File: src/rtl/mem_access_unit.sv
// Memory-stage load/store sequencer: request/ack handshake, byte strobes, load formatting.
// Optional MEM_MISALIGN_TRAP_EN traps misaligned halfword/word accesses instead of issuing them.
module mem_access_unit #(
  parameter int TIMEOUT_CYCLES = 255
) (
  input  logic        clk,
  input  logic        resetn,
  input  logic [31:0] addr_in,
  input  logic [31:0] write_data_in,
  input  logic        data_write_en_in,
  input  logic        mem_read_en_in,
  input  logic [1:0]  data_men_write_command_in,
  input  logic [2:0]  load_gen_command_in,
  output logic        mem_req,
  output logic        mem_we,
  output logic [31:0] mem_addr,
  output logic [31:0] mem_wdata,
  output logic [3:0]  mem_wstrb,
  input  logic        mem_ack,
  input  logic [31:0] mem_rdata,
  output logic [31:0] load_data,
  output logic        stall,
  output logic        bus_error,
  output logic        misalign_err
);

  typedef enum logic [1:0] {IDLE, WAIT, DONE} state_t;

  localparam logic [15:0] TO_LAST = 16'(TIMEOUT_CYCLES - 1);

  state_t      state_q, state_d;
  logic        req_q, req_d, we_q, we_d;
  logic [31:0] addr_q, addr_d, wdata_q, wdata_d, load_q, load_d;
  logic [3:0]  strb_q, strb_d;
  logic        berr_q, berr_d, merr_q, merr_d;
  logic [15:0] cnt_q, cnt_d;
  logic [2:0]  lcmd_q, lcmd_d;
  logic [1:0]  lane_q, lane_d;
  logic        access, mis, stall_c;

  function automatic logic [3:0] store_strb(input logic [1:0] cmd, input logic [1:0] a);
    case (cmd)
      2'b00:   return 4'b0001 << a;
      2'b01:   return a[1] ? 4'b1100 : 4'b0011;
      default: return 4'b1111;
    endcase
  endfunction

  function automatic logic [31:0] store_data(input logic [1:0] cmd, input logic [31:0] d);
    case (cmd)
      2'b00:   return {4{d[7:0]}};
      2'b01:   return {2{d[15:0]}};
      default: return d;
    endcase
  endfunction

  function automatic logic [31:0] load_format(input logic [2:0] cmd, input logic [1:0] lane,
                                              input logic [31:0] rd);
    logic [7:0]  b;
    logic [15:0] h;
    case (lane)
      2'd0:    b = rd[7:0];
      2'd1:    b = rd[15:8];
      2'd2:    b = rd[23:16];
      default: b = rd[31:24];
    endcase
    h = lane[1] ? rd[31:16] : rd[15:0];
    case (cmd)
      3'b000:  return {{24{b[7]}}, b};
      3'b001:  return {{16{h[15]}}, h};
      3'b011:  return {24'b0, b};
      3'b100:  return {16'b0, h};
      default: return rd;
    endcase
  endfunction

  assign access = data_write_en_in | mem_read_en_in;

`ifdef MEM_MISALIGN_TRAP_EN
  function automatic logic misaligned(input logic st, input logic [1:0] scmd,
                                      input logic [2:0] lcmd, input logic [1:0] a);
    if (st) begin
      case (scmd)
        2'b00:   return 1'b0;
        2'b01:   return a[0];
        default: return a != 2'b00;
      endcase
    end
    case (lcmd)
      3'b000, 3'b011: return 1'b0;
      3'b001, 3'b100: return a[0];
      default:        return a != 2'b00;
    endcase
  endfunction

  assign mis = misaligned(data_write_en_in, data_men_write_command_in,
                          load_gen_command_in, addr_in[1:0]);
`else
  assign mis = 1'b0;
`endif

  always_comb begin
    state_d = state_q;
    req_d   = req_q;
    we_d    = we_q;
    addr_d  = addr_q;
    wdata_d = wdata_q;
    strb_d  = strb_q;
    load_d  = load_q;
    cnt_d   = cnt_q;
    lcmd_d  = lcmd_q;
    lane_d  = lane_q;
    berr_d  = 1'b0;
    merr_d  = 1'b0;
    stall_c = 1'b0;
    case (state_q)
      IDLE: begin
        if (access) begin
          stall_c = 1'b1;
          if (mis) begin
            state_d = DONE;
            merr_d  = 1'b1;
            load_d  = '0;
          end else begin
            state_d = WAIT;
            req_d   = 1'b1;
            we_d    = data_write_en_in;
            addr_d  = {addr_in[31:2], 2'b00};
            wdata_d = store_data(data_men_write_command_in, write_data_in);
            strb_d  = data_write_en_in ?
                      store_strb(data_men_write_command_in, addr_in[1:0]) : 4'b0000;
            lcmd_d  = load_gen_command_in;
            lane_d  = addr_in[1:0];
            cnt_d   = '0;
          end
        end
      end
      WAIT: begin
        stall_c = 1'b1;
        cnt_d   = cnt_q + 16'd1;
        // A late ack on the final cycle still wins over the timeout.
        if (mem_ack) begin
          state_d = DONE;
          req_d   = 1'b0;
          if (!we_q) load_d = load_format(lcmd_q, lane_q, mem_rdata);
        end else if (cnt_q == TO_LAST) begin
          state_d = DONE;
          req_d   = 1'b0;
          load_d  = '0;
          berr_d  = 1'b1;
        end
      end
      DONE:    state_d = IDLE;
      default: state_d = IDLE;
    endcase
  end

  always_ff @(posedge clk or negedge resetn) begin
    if (!resetn) begin
      state_q <= IDLE;
      req_q   <= 1'b0;
      we_q    <= 1'b0;
      addr_q  <= '0;
      wdata_q <= '0;
      strb_q  <= '0;
      load_q  <= '0;
      cnt_q   <= '0;
      lcmd_q  <= '0;
      lane_q  <= '0;
      berr_q  <= 1'b0;
      merr_q  <= 1'b0;
    end else begin
      state_q <= state_d;
      req_q   <= req_d;
      we_q    <= we_d;
      addr_q  <= addr_d;
      wdata_q <= wdata_d;
      strb_q  <= strb_d;
      load_q  <= load_d;
      cnt_q   <= cnt_d;
      lcmd_q  <= lcmd_d;
      lane_q  <= lane_d;
      berr_q  <= berr_d;
      merr_q  <= merr_d;
    end
  end

  // Stall drops with reset even while upstream still presents a request.
  assign stall        = resetn & stall_c;
  assign mem_req      = req_q;
  assign mem_we       = we_q;
  assign mem_addr     = addr_q;
  assign mem_wdata    = wdata_q;
  assign mem_wstrb    = strb_q;
  assign load_data    = load_q;
  assign bus_error    = berr_q;
  assign misalign_err = merr_q;

endmodule

File: config.mk
export PLATFORM = ihp-sg13g2
export DESIGN_NAME = mem_access_unit
export DESIGN_NICKNAME = d
export VERILOG_FILES = /design/src/rtl/mem_access_unit.sv
export SDC_FILE = /design/constraint.sdc
export NUM_CORES = 1
export LEC_CHECK = 0
export BUFFER_PORTS_ARGS = -buffer_cell sg13g2_buf_2
export CAP_MARGIN = 10
export CORE_ASPECT_RATIO = 0.5
export CORE_MARGIN = 20
export CORE_UTILIZATION = 47
export DETAILED_ROUTE_END_ITERATION = 12
export PLACE_DENSITY = 0.8
export SLEW_MARGIN = 20
export SYNTH_ARGS = -nofsm -noshare
export SYNTH_HDL_FRONTEND = slang
export SYNTH_SLANG_ARGS = --single-unit
File: constraint.sdc
create_clock -name clk -period 1.2 [get_ports clk]
set_input_delay 0.18 -clock clk [delete_from_list [all_inputs] [get_ports clk]]
set_output_delay 0.18 -clock clk [all_outputs]
set_load 0.01 [all_outputs]
==> run metrics, run 1 <==
initial core utilization 0.485; Core Util, Final 0.683; Filler Cells Inserted between 1000 and 1500; Worst Max-Slew Pin Slew around 280 ps; final hold vios 0; Top FF cell, synth dfrbpq_1; worst min path class in -> reg; Area Growth Syn to Fin 40.8%; clk slew on worst S/H paths 20 ps; Routed WL a little under 30000 µm; worst setup margin about 38 ps; initial DRC count 485; CTS buffer count 49; r2r startpoint state_q[0]$_DFFE_PN0P_; Max IR drop VDD approximately 24 mV; worst-case reg-to-reg path depth 7; crit path max fanout 7; Worst R2R Setup Slack approximately 38 ps; min Tclk post-route between 1000 and 1500 ps; failing checks max-fanout violations; post-DP HPWL roughly 23000 µm; Cells after Synth 651; n_diodes 0; final setup vio count 0; Worst setup SP type flip-flop; CTS H-Tree Depth 5; total power a little under 0.02 W; Worst setup EP type flip-flop; Tapcell Cnt 0; Worst path max stage delay ~200 ps; DR DRC count 0; Hold WS around 17 ps; area of placed instances approximately 0.014 mm²; Chip Width between 200 and 300 µm; TritonCTS clock tree built; DRT antenna net count 0; cell row count 28; vias post-DR between 6000 and 7000; core area 0.0230 mm²; post-synthesis sequential area ratio 0.545; port bufs 207; Hold Crit Start addr_in[20]; f_max around 0.86 GHz; Mean Syn Cell Area 17.1 µm²; final-report max-slew violation count 0; dpl ws -62.2 ps; crit path cell chain nor2b_2 -> nand3_1 -> buf_2 -> nor4_2 -> buf_2 -> a21oi_1 -> o21ai_1; hold depth 2; fin nets about 1100; hold endpoint mem_addr[20]$_DFFE_PN0P_; clk root buf buf_8; reg-to-reg endpoint load_data[19]$_DFFE_PN0P_; Die Area 0.0384 mm²; Worst Path Required around 1400 ps; first-pass GRT wire length around 43000 µm; CP Class reg -> reg; initial antenna violation count 0; P_leak 584 nW; GPL Wtd Cong ~0.51; I/O pins around 210; pins over their fanout limit 1; most used cell, CP buf_2; synthesized cell area about 0.011 mm²; maxcap violations 0; yosys synthesis warning count 1; design area roughly 0.016 mm²; Die H 149 µm; power per cell area ~1300 mW/mm²; outcome finished, violations left; overall routing resource usage 0.0979; via density per instance 6.18; post-route clock period utilization 0.969; Clock Skew 7.71 ps; relative slew slack 0.888; Yosys reg bits 124; RSZ-0062 raised after global routing yes; WL per Instance between 20 and 30 µm; Skew-Pair Late Insertion Delay roughly 360 ps; largest net degree at the start of global routing 17; synth unique cells 33; CTS max path bufs 3; clock sinks roughly 120; Critical Path AT around 1400 ps; Critical-path top delay cell dfrbpq_2; Congestion Overflow GR 0; number of global-route vias before repair 6001; layout cell share with drive strength beyond 1 0.319; drt first pass iters 5
cell families after synthesis:
| group | Yosys count | share of synthesized area |
|---|---|---|
| AO/OA/AOI/OAI | 203 | 0.171 |
| AND/OR/NAND/NOR | 190 | 0.146 |
| flip-flops | 124 | 0.545 |
| buffers and inverters | 82 | 0.0548 |
| multiplexers | 44 | 0.0734 |
| XOR/XNOR | 7 | 0.00911 |
| other | 1 | 0.000651 |
critical path, delay by kind of cell (launching register included):
kind            cells  cell delay, ps
buf+inv             2             290
flops               1             200
compound gates      2             130
simple gates        3             400
cells in the final DEF, fill, tap and decap left out, types with 20 or more instances in the layout:
cell,netlist,final
a21oi_1,99,97
buf_2,8,242
mux2_1,43,43
nor2b_1,20,20
nand2_1,74,72
dfrbpq_1,124,122
nor2_1,25,23
o21ai_1,83,83
nand2b_1,20,20
inv_1,30,34
dlygate4sd3_1,0,23
buf_8,3,43
buf_1,40,71
routing by layer:
| metal | GRT usage | part of all wire | routed length [µm] |
|---|---|---|---|
| Metal2 | 0.273 | 0.58 | 17100 |
| Metal5 | 0 | 0.00098 | 29 |
| Metal3 | 0.133 | 0.37 | 10900 |
| Metal4 | 0.00337 | 0.047 | 1380 |
where the power goes:
group / switching, W / total, W / internal, W
Combinational: 0.00295 / 0.00559 / 0.00265
Sequential: 0.000708 / 0.00877 / 0.00807
Clock: 0.00156 / 0.00551 / 0.00395
Total: 0.00522 / 0.0199 / 0.0147
synthesized netlist by cell type (8+ instances only):
| cell type | instances | area share |
|---|---|---|
| inv_1 | 30 | 0.015 |
| nand2_1 | 74 | 0.048 |
| nand3_1 | 12 | 0.0098 |
| a221oi_1 | 8 | 0.010 |
| o21ai_1 | 83 | 0.068 |
| a21oi_1 | 99 | 0.081 |
| nor2b_1 | 20 | 0.016 |
| buf_2 | 8 | 0.0065 |
| dfrbpq_1 | 124 | 0.54 |
| mux2_1 | 43 | 0.070 |
| nor2_1 | 25 | 0.016 |
| a22oi_1 | 11 | 0.011 |
| nor3_1 | 8 | 0.0065 |
| nand2b_1 | 20 | 0.016 |
| and2_1 | 8 | 0.0065 |
| buf_1 | 40 | 0.026 |
state kept, by name (all words and copies together) (netlist names):
signal	flops
load_data	32
mem_wdata	32
mem_addr	30
cnt_q	16
mem_wstrb	4
lcmd_q	3
lane_q	2
state_q	2
bus_error	1
mem_req	1
mem_we	1
worst max path at each step:
stage                           startpoint                   endpoint  slack (ps)
global route        state_q[0]$_DFFE_PN0P_  load_data[19]$_DFFE_PN0P_         -50
global placement      cnt_q[9]$_DFFE_PN0P_   load_data[6]$_DFFE_PN0P_          70
floorplan             cnt_q[8]$_DFFE_PN0P_   load_data[7]$_DFFE_PN0P_          10
detailed placement                  resetn  mem_wdata[19]$_DFFE_PN0P_         -60
finish              state_q[0]$_DFFE_PN0P_  load_data[19]$_DFFE_PN0P_          40
CTS                   cnt_q[5]$_DFFE_PN0P_       cnt_q[9]$_DFFE_PN0P_           5
what timing repair did:
item	in CTS	in global routing
endpoints found under the hold margin	13	10
hold buffers	13	10
pin swaps	1	6
setup endpoints to repair	1	41
cloned	0	0
setup buffers	1	8
resized for setup	1	27
through the flow:
| stage | cells | TNS (ps) |
|---|---|---|
| after global placement | 918 | 0 |
| after floorplan | 653 | 0 |
| after CTS | 987 | 0 |
| after global routing | 1005 | -272 |
| final | 1005 | 0 |
| after detailed placement | 920 | -123 |
final cells by class:
cell class | instances | area [µm²] | share of cell area
multi-input combinational | 444 | 4520 | 0.288
sequential | 124 | 6080 | 0.387
tie | 3 | 21.8 | 0.00139
inverter | 30 | 163 | 0.0104
clock inverter | 4 | 21.8 | 0.00139
clock buffer | 49 | 1500 | 0.0958
timing repair buffer | 351 | 3390 | 0.216
Power figures use the tool's default switching activity.
==> run 2, diff against run 1 <==
- CORE_UTILIZATION: 47 -> 50
- PLACE_DENSITY: 0.8 -> 0.81
- clock period: 1.2 -> 1.45 ns (I/O delays scaled with it)
==> run 2 against run 1 <==
  * Largest cell class unchanged
  * Total power down 19%
  * Clock skew is 3.9 ps higher
  * The flow still finishes with violations (max-fanout violations)
  * Wire length is 4.3% lower
  * Die area fell by 4.7%
  * Sequential share of layout area rose by 2.3 points
==> run metrics, run 2 (same netlist as run 1, synthesis figures left out) <==
outcome finished, violations left; failing checks max-fanout violations; Reg area 0.00607 mm²; via density per instance a little over 6; drt first pass iters 4; register share of total power 0.450; cell row count 27; min Tclk post-route roughly 1400 ps; CTS buffer count just under 50; Tapcell Cnt 0; hold depth 3; final-report max-slew violation count 0; initial DRC count ~400; first-pass GRT wire length 42500 µm; Worst setup SP type flip-flop; Area Growth Syn to Fin 33.0%; Filler Cells Inserted between 900 and 1000; Clock Skew between 10 and 15 ps; worst setup margin ~60 ps; post-DP HPWL 22000 µm; relative slew slack 0.844; dpl ws around 130 ps; CP Launch Point state_q[0]$_DFFE_PN0P_; largest net degree at the start of global routing 17; clk slew on worst S/H paths ~20 ps; # Post-CTS Setup Buffers 0; wire length on Metal4 roughly 950 µm; WL per Instance roughly 30 µm; Critical Path AT between 1500 and 2000 ps; I/O pins roughly 210; initial antenna violation count 0; Die H between 100 and 150 µm; final hold vios 0; clock sinks around 120; Congestion Overflow GR 0; layout cell share with drive strength beyond 1 0.291; GPL Wtd Cong around 0.53; n_diodes 0; Skew-Pair Late Insertion Delay roughly 360 ps; Die Area 0.0366 mm²; fin nets about 1000; Max IR drop VDD 19.9 mV; post-route clock period utilization 0.960; maxcap violations 0; combinational power share 0.267; Worst setup EP type flip-flop; clk root buf buf_8; core area roughly 0.022 mm²; CTS max path bufs 3; f_max roughly 0.72 GHz; reg-to-reg endpoint load_data[19]$_DFFE_PN0P_; Worst Max-Slew Pin Slew between 300 and 400 ps; initial core utilization 0.519; r2r startpoint state_q[0]$_DFFE_PN0P_; port bufs slightly above 200; pins over their fanout limit 1; number of global-route vias before repair about 5900; DRT antenna net count 0; clock share of power 0.283; area of placed instances 0.0133 mm²; overall routing resource usage 0.100; Worst Path Required between 1500 and 2000 ps; DR WL Metal3 10400 µm; Chip Width ~250 µm; P_int 0.0119 W; switching power of the nets between 0.004 and 0.005 W; TritonCTS clock tree built; multi-input logic area between 0.004 and 0.005 mm²; critical path endpoint load_data[19]$_DFFE_PN0P_; final setup vio count 0; Routed WL ~28000 µm; Worst R2R Setup Slack ~60 ps; switching share of power 0.263; most frequent cells in the layout buf_2, dfrbpq_1, a21oi_1, o21ai_1, nand2_1; CTS H-Tree Depth 5; commonest non-fill, non-tap cell in the layout buf_2; CP Class reg -> reg; design area ~0.015 mm²; crit path max fanout 8; vias post-DR approximately 5800; wl on Metal2 16900 µm; power per cell area approximately 1100 mW/mm²; P_leak 540 nW; DR DRC count 0; worst-case reg-to-reg path depth 6; worst min path class in -> reg
-- run 2: changes by cell type in the layout (fill, tap and decap cells not counted), moves of 3 or more --
cell | previous run | this run
buf_2 | 242 | 217
dlygate4sd3_1 | 23 | 1
buf_8 | 43 | 36
buf_1 | 71 | 68
buf_4 | 5 | 2
-- run 2: worst min-delay path by stage --
stage | start | endpoint | slack [ps]
final | load_gen_command_in[2] | lcmd_q[2]$_DFFE_PN0P_ | 30
after global routing | addr_in[24] | mem_addr[24]$_DFFE_PN0P_ | 5
after CTS | mem_ack | bus_error$_DFF_PN0_ | 8
after detailed placement | mem_wdata[29]$_DFFE_PN0P_ | mem_wdata[29]$_DFFE_PN0P_ | 280
after global placement | mem_wdata[16]$_DFFE_PN0P_ | mem_wdata[16]$_DFFE_PN0P_ | 270
after floorplan | cnt_q[14]$_DFFE_PN0P_ | cnt_q[14]$_DFFE_PN0P_ | 270
-- run 2: per-stage QoR --
step / hold WS [ps] / setup TNS [ps] / utilization / std cells / power [W]
2_1_floorplan: 272 / 0 / - / 653 / 0.00961
3_3_place_gp: 271 / 0 / 0.617 / 891 / 0.0114
3_5_place_dp: 276 / 0 / 0.617 / 891 / 0.0116
4_1_cts: 7.75 / 0 / 0.688 / 944 / 0.0162
5_1_grt: 5.47 / -16.8 / 0.690 / 945 / 0.0169
6_report: 28.5 / 0 / 0.690 / 945 / 0.0162
-- run 2: final cells by class --
type	instances	share of cell area
Timing Repair Buffer	291	0.174
Sequential cell	124	0.410
Multi-Input combinational cell	444	0.301
Clock buffer	49	0.101
Inverter	30	0.0110
Tie cell	3	0.00147
Clock inverter	4	0.00147
-- run 2: what timing repair did --
item                                    CTS  global route
endpoints found under the setup margin    0             5
gates resized for setup                   0             4
hold buffers                              0             1
endpoints found under the hold margin     0             1
-- run 2: worst max-delay path, stage by stage (launching register included) --
cell      delay [ps]
dfrbpq_1         270
nor2b_2          160
nand3_1          200
a21oi_1          270
buf_4            190
a21oi_1           90
o21ai_1           70
-- run 2: metal layers --
metal	track usage	vias to the layer above	share of wire
Metal5	0	-	0
Metal4	0.00131	0	0.034
Metal3	0.135	154	0.37
Metal2	0.281	2711	0.60
Metal1	-	2947	-
-- run 2: power groups by stage --
stage,Sequential (W),Combinational (W),Clock (W)
after global placement,0.00726,0.00414,0
final,0.00729,0.00432,0.00457
after global routing,0.00739,0.00472,0.00477
after floorplan,0.00736,0.00225,0
after detailed placement,0.00728,0.00428,0
after CTS,0.00728,0.00433,0.00460
==> run 3, diff against run 2 <==
- ABC_AREA: default -> 1
- REMOVE_ABC_BUFFERS: default -> 1
==> run 3 against run 2 <==
  * The flow still finishes with violations (max-fanout violations)
  * Total power is 0.51% higher
  * Critical endpoint is now stall
  * Sequential share of layout area increased by 0.11 points
  * Wire length is 2.3% lower
  * Non-clock buffer count shrank 9
  * Global-route usage decreased by 0.30 points
  * Register-to-register slack improved by 140 ps
==> run metrics, run 3 <==
outcome finished, violations left; failing checks max-fanout violations; initial core utilization 0.521; layout cell share with drive strength beyond 1 0.368; crit path max fanout 7; largest net degree at the start of global routing 17; post-synthesis sequential area ratio 0.538; relative slew slack 0.873; cell with the most instances after synthesis dfrbpq_1; Congestion Overflow GR 0; Chip Width 252 µm; Worst Max-Slew Pin Slew 319 ps; Mean Syn Cell Area around 18 µm²; Worst Path Required 1230 ps; clk root buf buf_8; CTS buffer count 49; final hold vios 0; post-DP HPWL around 22000 µm; n_diodes 0; most used cell, CP nand2_2; Hold WS 39.5 ps; P_leak approximately 560 nW; synthesized cell area about 0.011 mm²; Routed WL ~28000 µm; cell row count 27; Tapcell Cnt 0; initial antenna violation count 0; TritonCTS clock tree built; pins over their fanout limit 1; Max IR drop VDD about 30 mV; via density per instance 6.03; synth unique cells 30; drt first pass iters 4; Die H between 100 and 150 µm; I/O pins around 210; reg-to-reg endpoint lcmd_q[2]$_DFFE_PN0P_; GPL Wtd Cong roughly 0.57; CTS H-Tree Depth 5; hold buffers post-CTS 0; most frequent cells in the layout buf_2, dfrbpq_1, nand2_1, buf_1, nand3_1; power per cell area between 1000 and 1500 mW/mm²; Post-CTS Resized 0; CP Class reg -> out; final-report max-slew violation count 0; Yosys reg bits around 120; cell taking the most area after synthesis dfrbpq_1; worst min path class in -> reg; WL per Instance between 20 and 30 µm; first-pass GRT wire length 41600 µm; Hold Crit Start write_data_in[13]; delay-heaviest family, CP simple AND/OR/NAND/NOR gates; top-area cell type share of the netlist area 0.538; f_max around 0.8 GHz; DRT antenna net count 0; number of global-route vias before repair 5721; commonest cells in the synthesized netlist dfrbpq_1, nand2_1, nand3_1; Worst setup EP type output pin; port bufs between 200 and 250; Critical-path top delay cell dfrbpq_1; worst-case reg-to-reg path depth 7; maxcap violations 0; Cells after Synth between 600 and 700; crit path cell chain inv_4 -> nand2_2 -> nand2_2 -> inv_1 -> nor2b_1 -> buf_2; initial DRC count 293; critical path endpoint stall; CTS max path bufs 3; r2r startpoint state_q[1]$_DFFE_PN0P_; Critical Path AT 1050 ps; clk slew on worst S/H paths 20 ps; overall routing resource usage 0.0973; DP Cell Count between 800 and 900; CP bufs+invs 3; # Post-CTS Setup Buffers 0; CP Depth 6; vias post-DR roughly 5700; Clock Skew 13.3 ps; core area 0.0217 mm²; post-route clock period utilization 0.871; final setup vio count 0; commonest non-fill, non-tap cell in the layout buf_2; Top FF cell, synth dfrbpq_1; min Tclk post-route 1260 ps; Final Non-Filler Cells between 900 and 1000; Die Area 0.0369 mm²; Skew-Pair Late Insertion Delay between 300 and 400 ps; Worst path max stage delay between 150 and 200 ps; RSZ-0062 raised after global routing no; clock sinks 124; DR DRC count 0; Worst R2R Setup Slack approximately 200 ps; Area Growth Syn to Fin 31.1%; yosys synthesis warning count 1; CP Launch Point state_q[1]$_DFFE_PN0P_; Worst setup SP type flip-flop; synth top area cells dfrbpq_1, mux2_1, nand2_1; fin nets 1043
-- run 3: cell types whose count changed after synthesis, sizes merged, moves of 8 or more --
cell    change
o21ai      -63
nand2      +76
a21oi      -58
nand2b      -8
nor2       +16
buf        -15
inv        +15
nand3      +46
-- run 3: stage by stage --
step	total power, W	worst slack (ps)	utilization	cell area, µm²	TNS, ps
6_report	0.0163	186	0.683	14800	0
5_1_grt	0.0170	92.8	0.683	14800	0
4_1_cts	0.0163	153	0.683	14800	0
3_5_place_dp	0.0117	36.5	0.613	13300	0
3_3_place_gp	0.0115	75.6	0.613	13300	0
2_1_floorplan	0.00961	-1880	-	10700	-139140
-- run 3: worst min-delay path by stage --
stage | end | depth (start not counted)
after floorplan | cnt_q[13]$_DFFE_PN0P_ | 1
after global placement | cnt_q[13]$_DFFE_PN0P_ | 1
after detailed placement | cnt_q[13]$_DFFE_PN0P_ | 1
after CTS | mem_wdata[13]$_DFFE_PN0P_ | 3
after global routing | mem_wdata[14]$_DFFE_PN0P_ | 3
final | mem_wdata[13]$_DFFE_PN0P_ | 3
-- run 3: power by group --
| part | switching (W) | internal (W) | total, W |
|---|---|---|---|
| registers | 0.000539 | 0.00661 | 0.00715 |
| clock network | 0.00133 | 0.00327 | 0.00460 |
| logic | 0.00238 | 0.00213 | 0.00451 |
-- run 3: cell families after synthesis --
group	after synthesis	synth area share
muxes	48	0.0772
buffers and inverters	82	0.0730
and+or+nand+nor	292	0.229
other	1	0.000643
AOI/OAI and AO/OA	92	0.0818
DFF	124	0.538
-- run 3: cell type report --
cell class                      instances  area, µm²
Fill cell                             972       6860
Sequential cell                       124       6070
Multi-Input combinational cell        432       4380
Timing Repair Buffer                  282       2520
Clock buffer                           49       1500
Inverter                               45        276
Clock inverter                          4       21.8
Tie cell                                3       21.8
-- run 3: metal layers --
layer,share of wire,GRT usage,wire length [µm],up-vias
Metal1,-,-,-,2820
Metal2,0.56,0.266,15500,2652
Metal3,0.39,0.137,10800,193
Metal4,0.046,0.00275,1280,0
Metal5,0,0,0,-
-- run 3: worst min-delay path, stage by stage --
cell and delay [ps]:
buf_2 60, nand2_1 40, a22oi_1 50
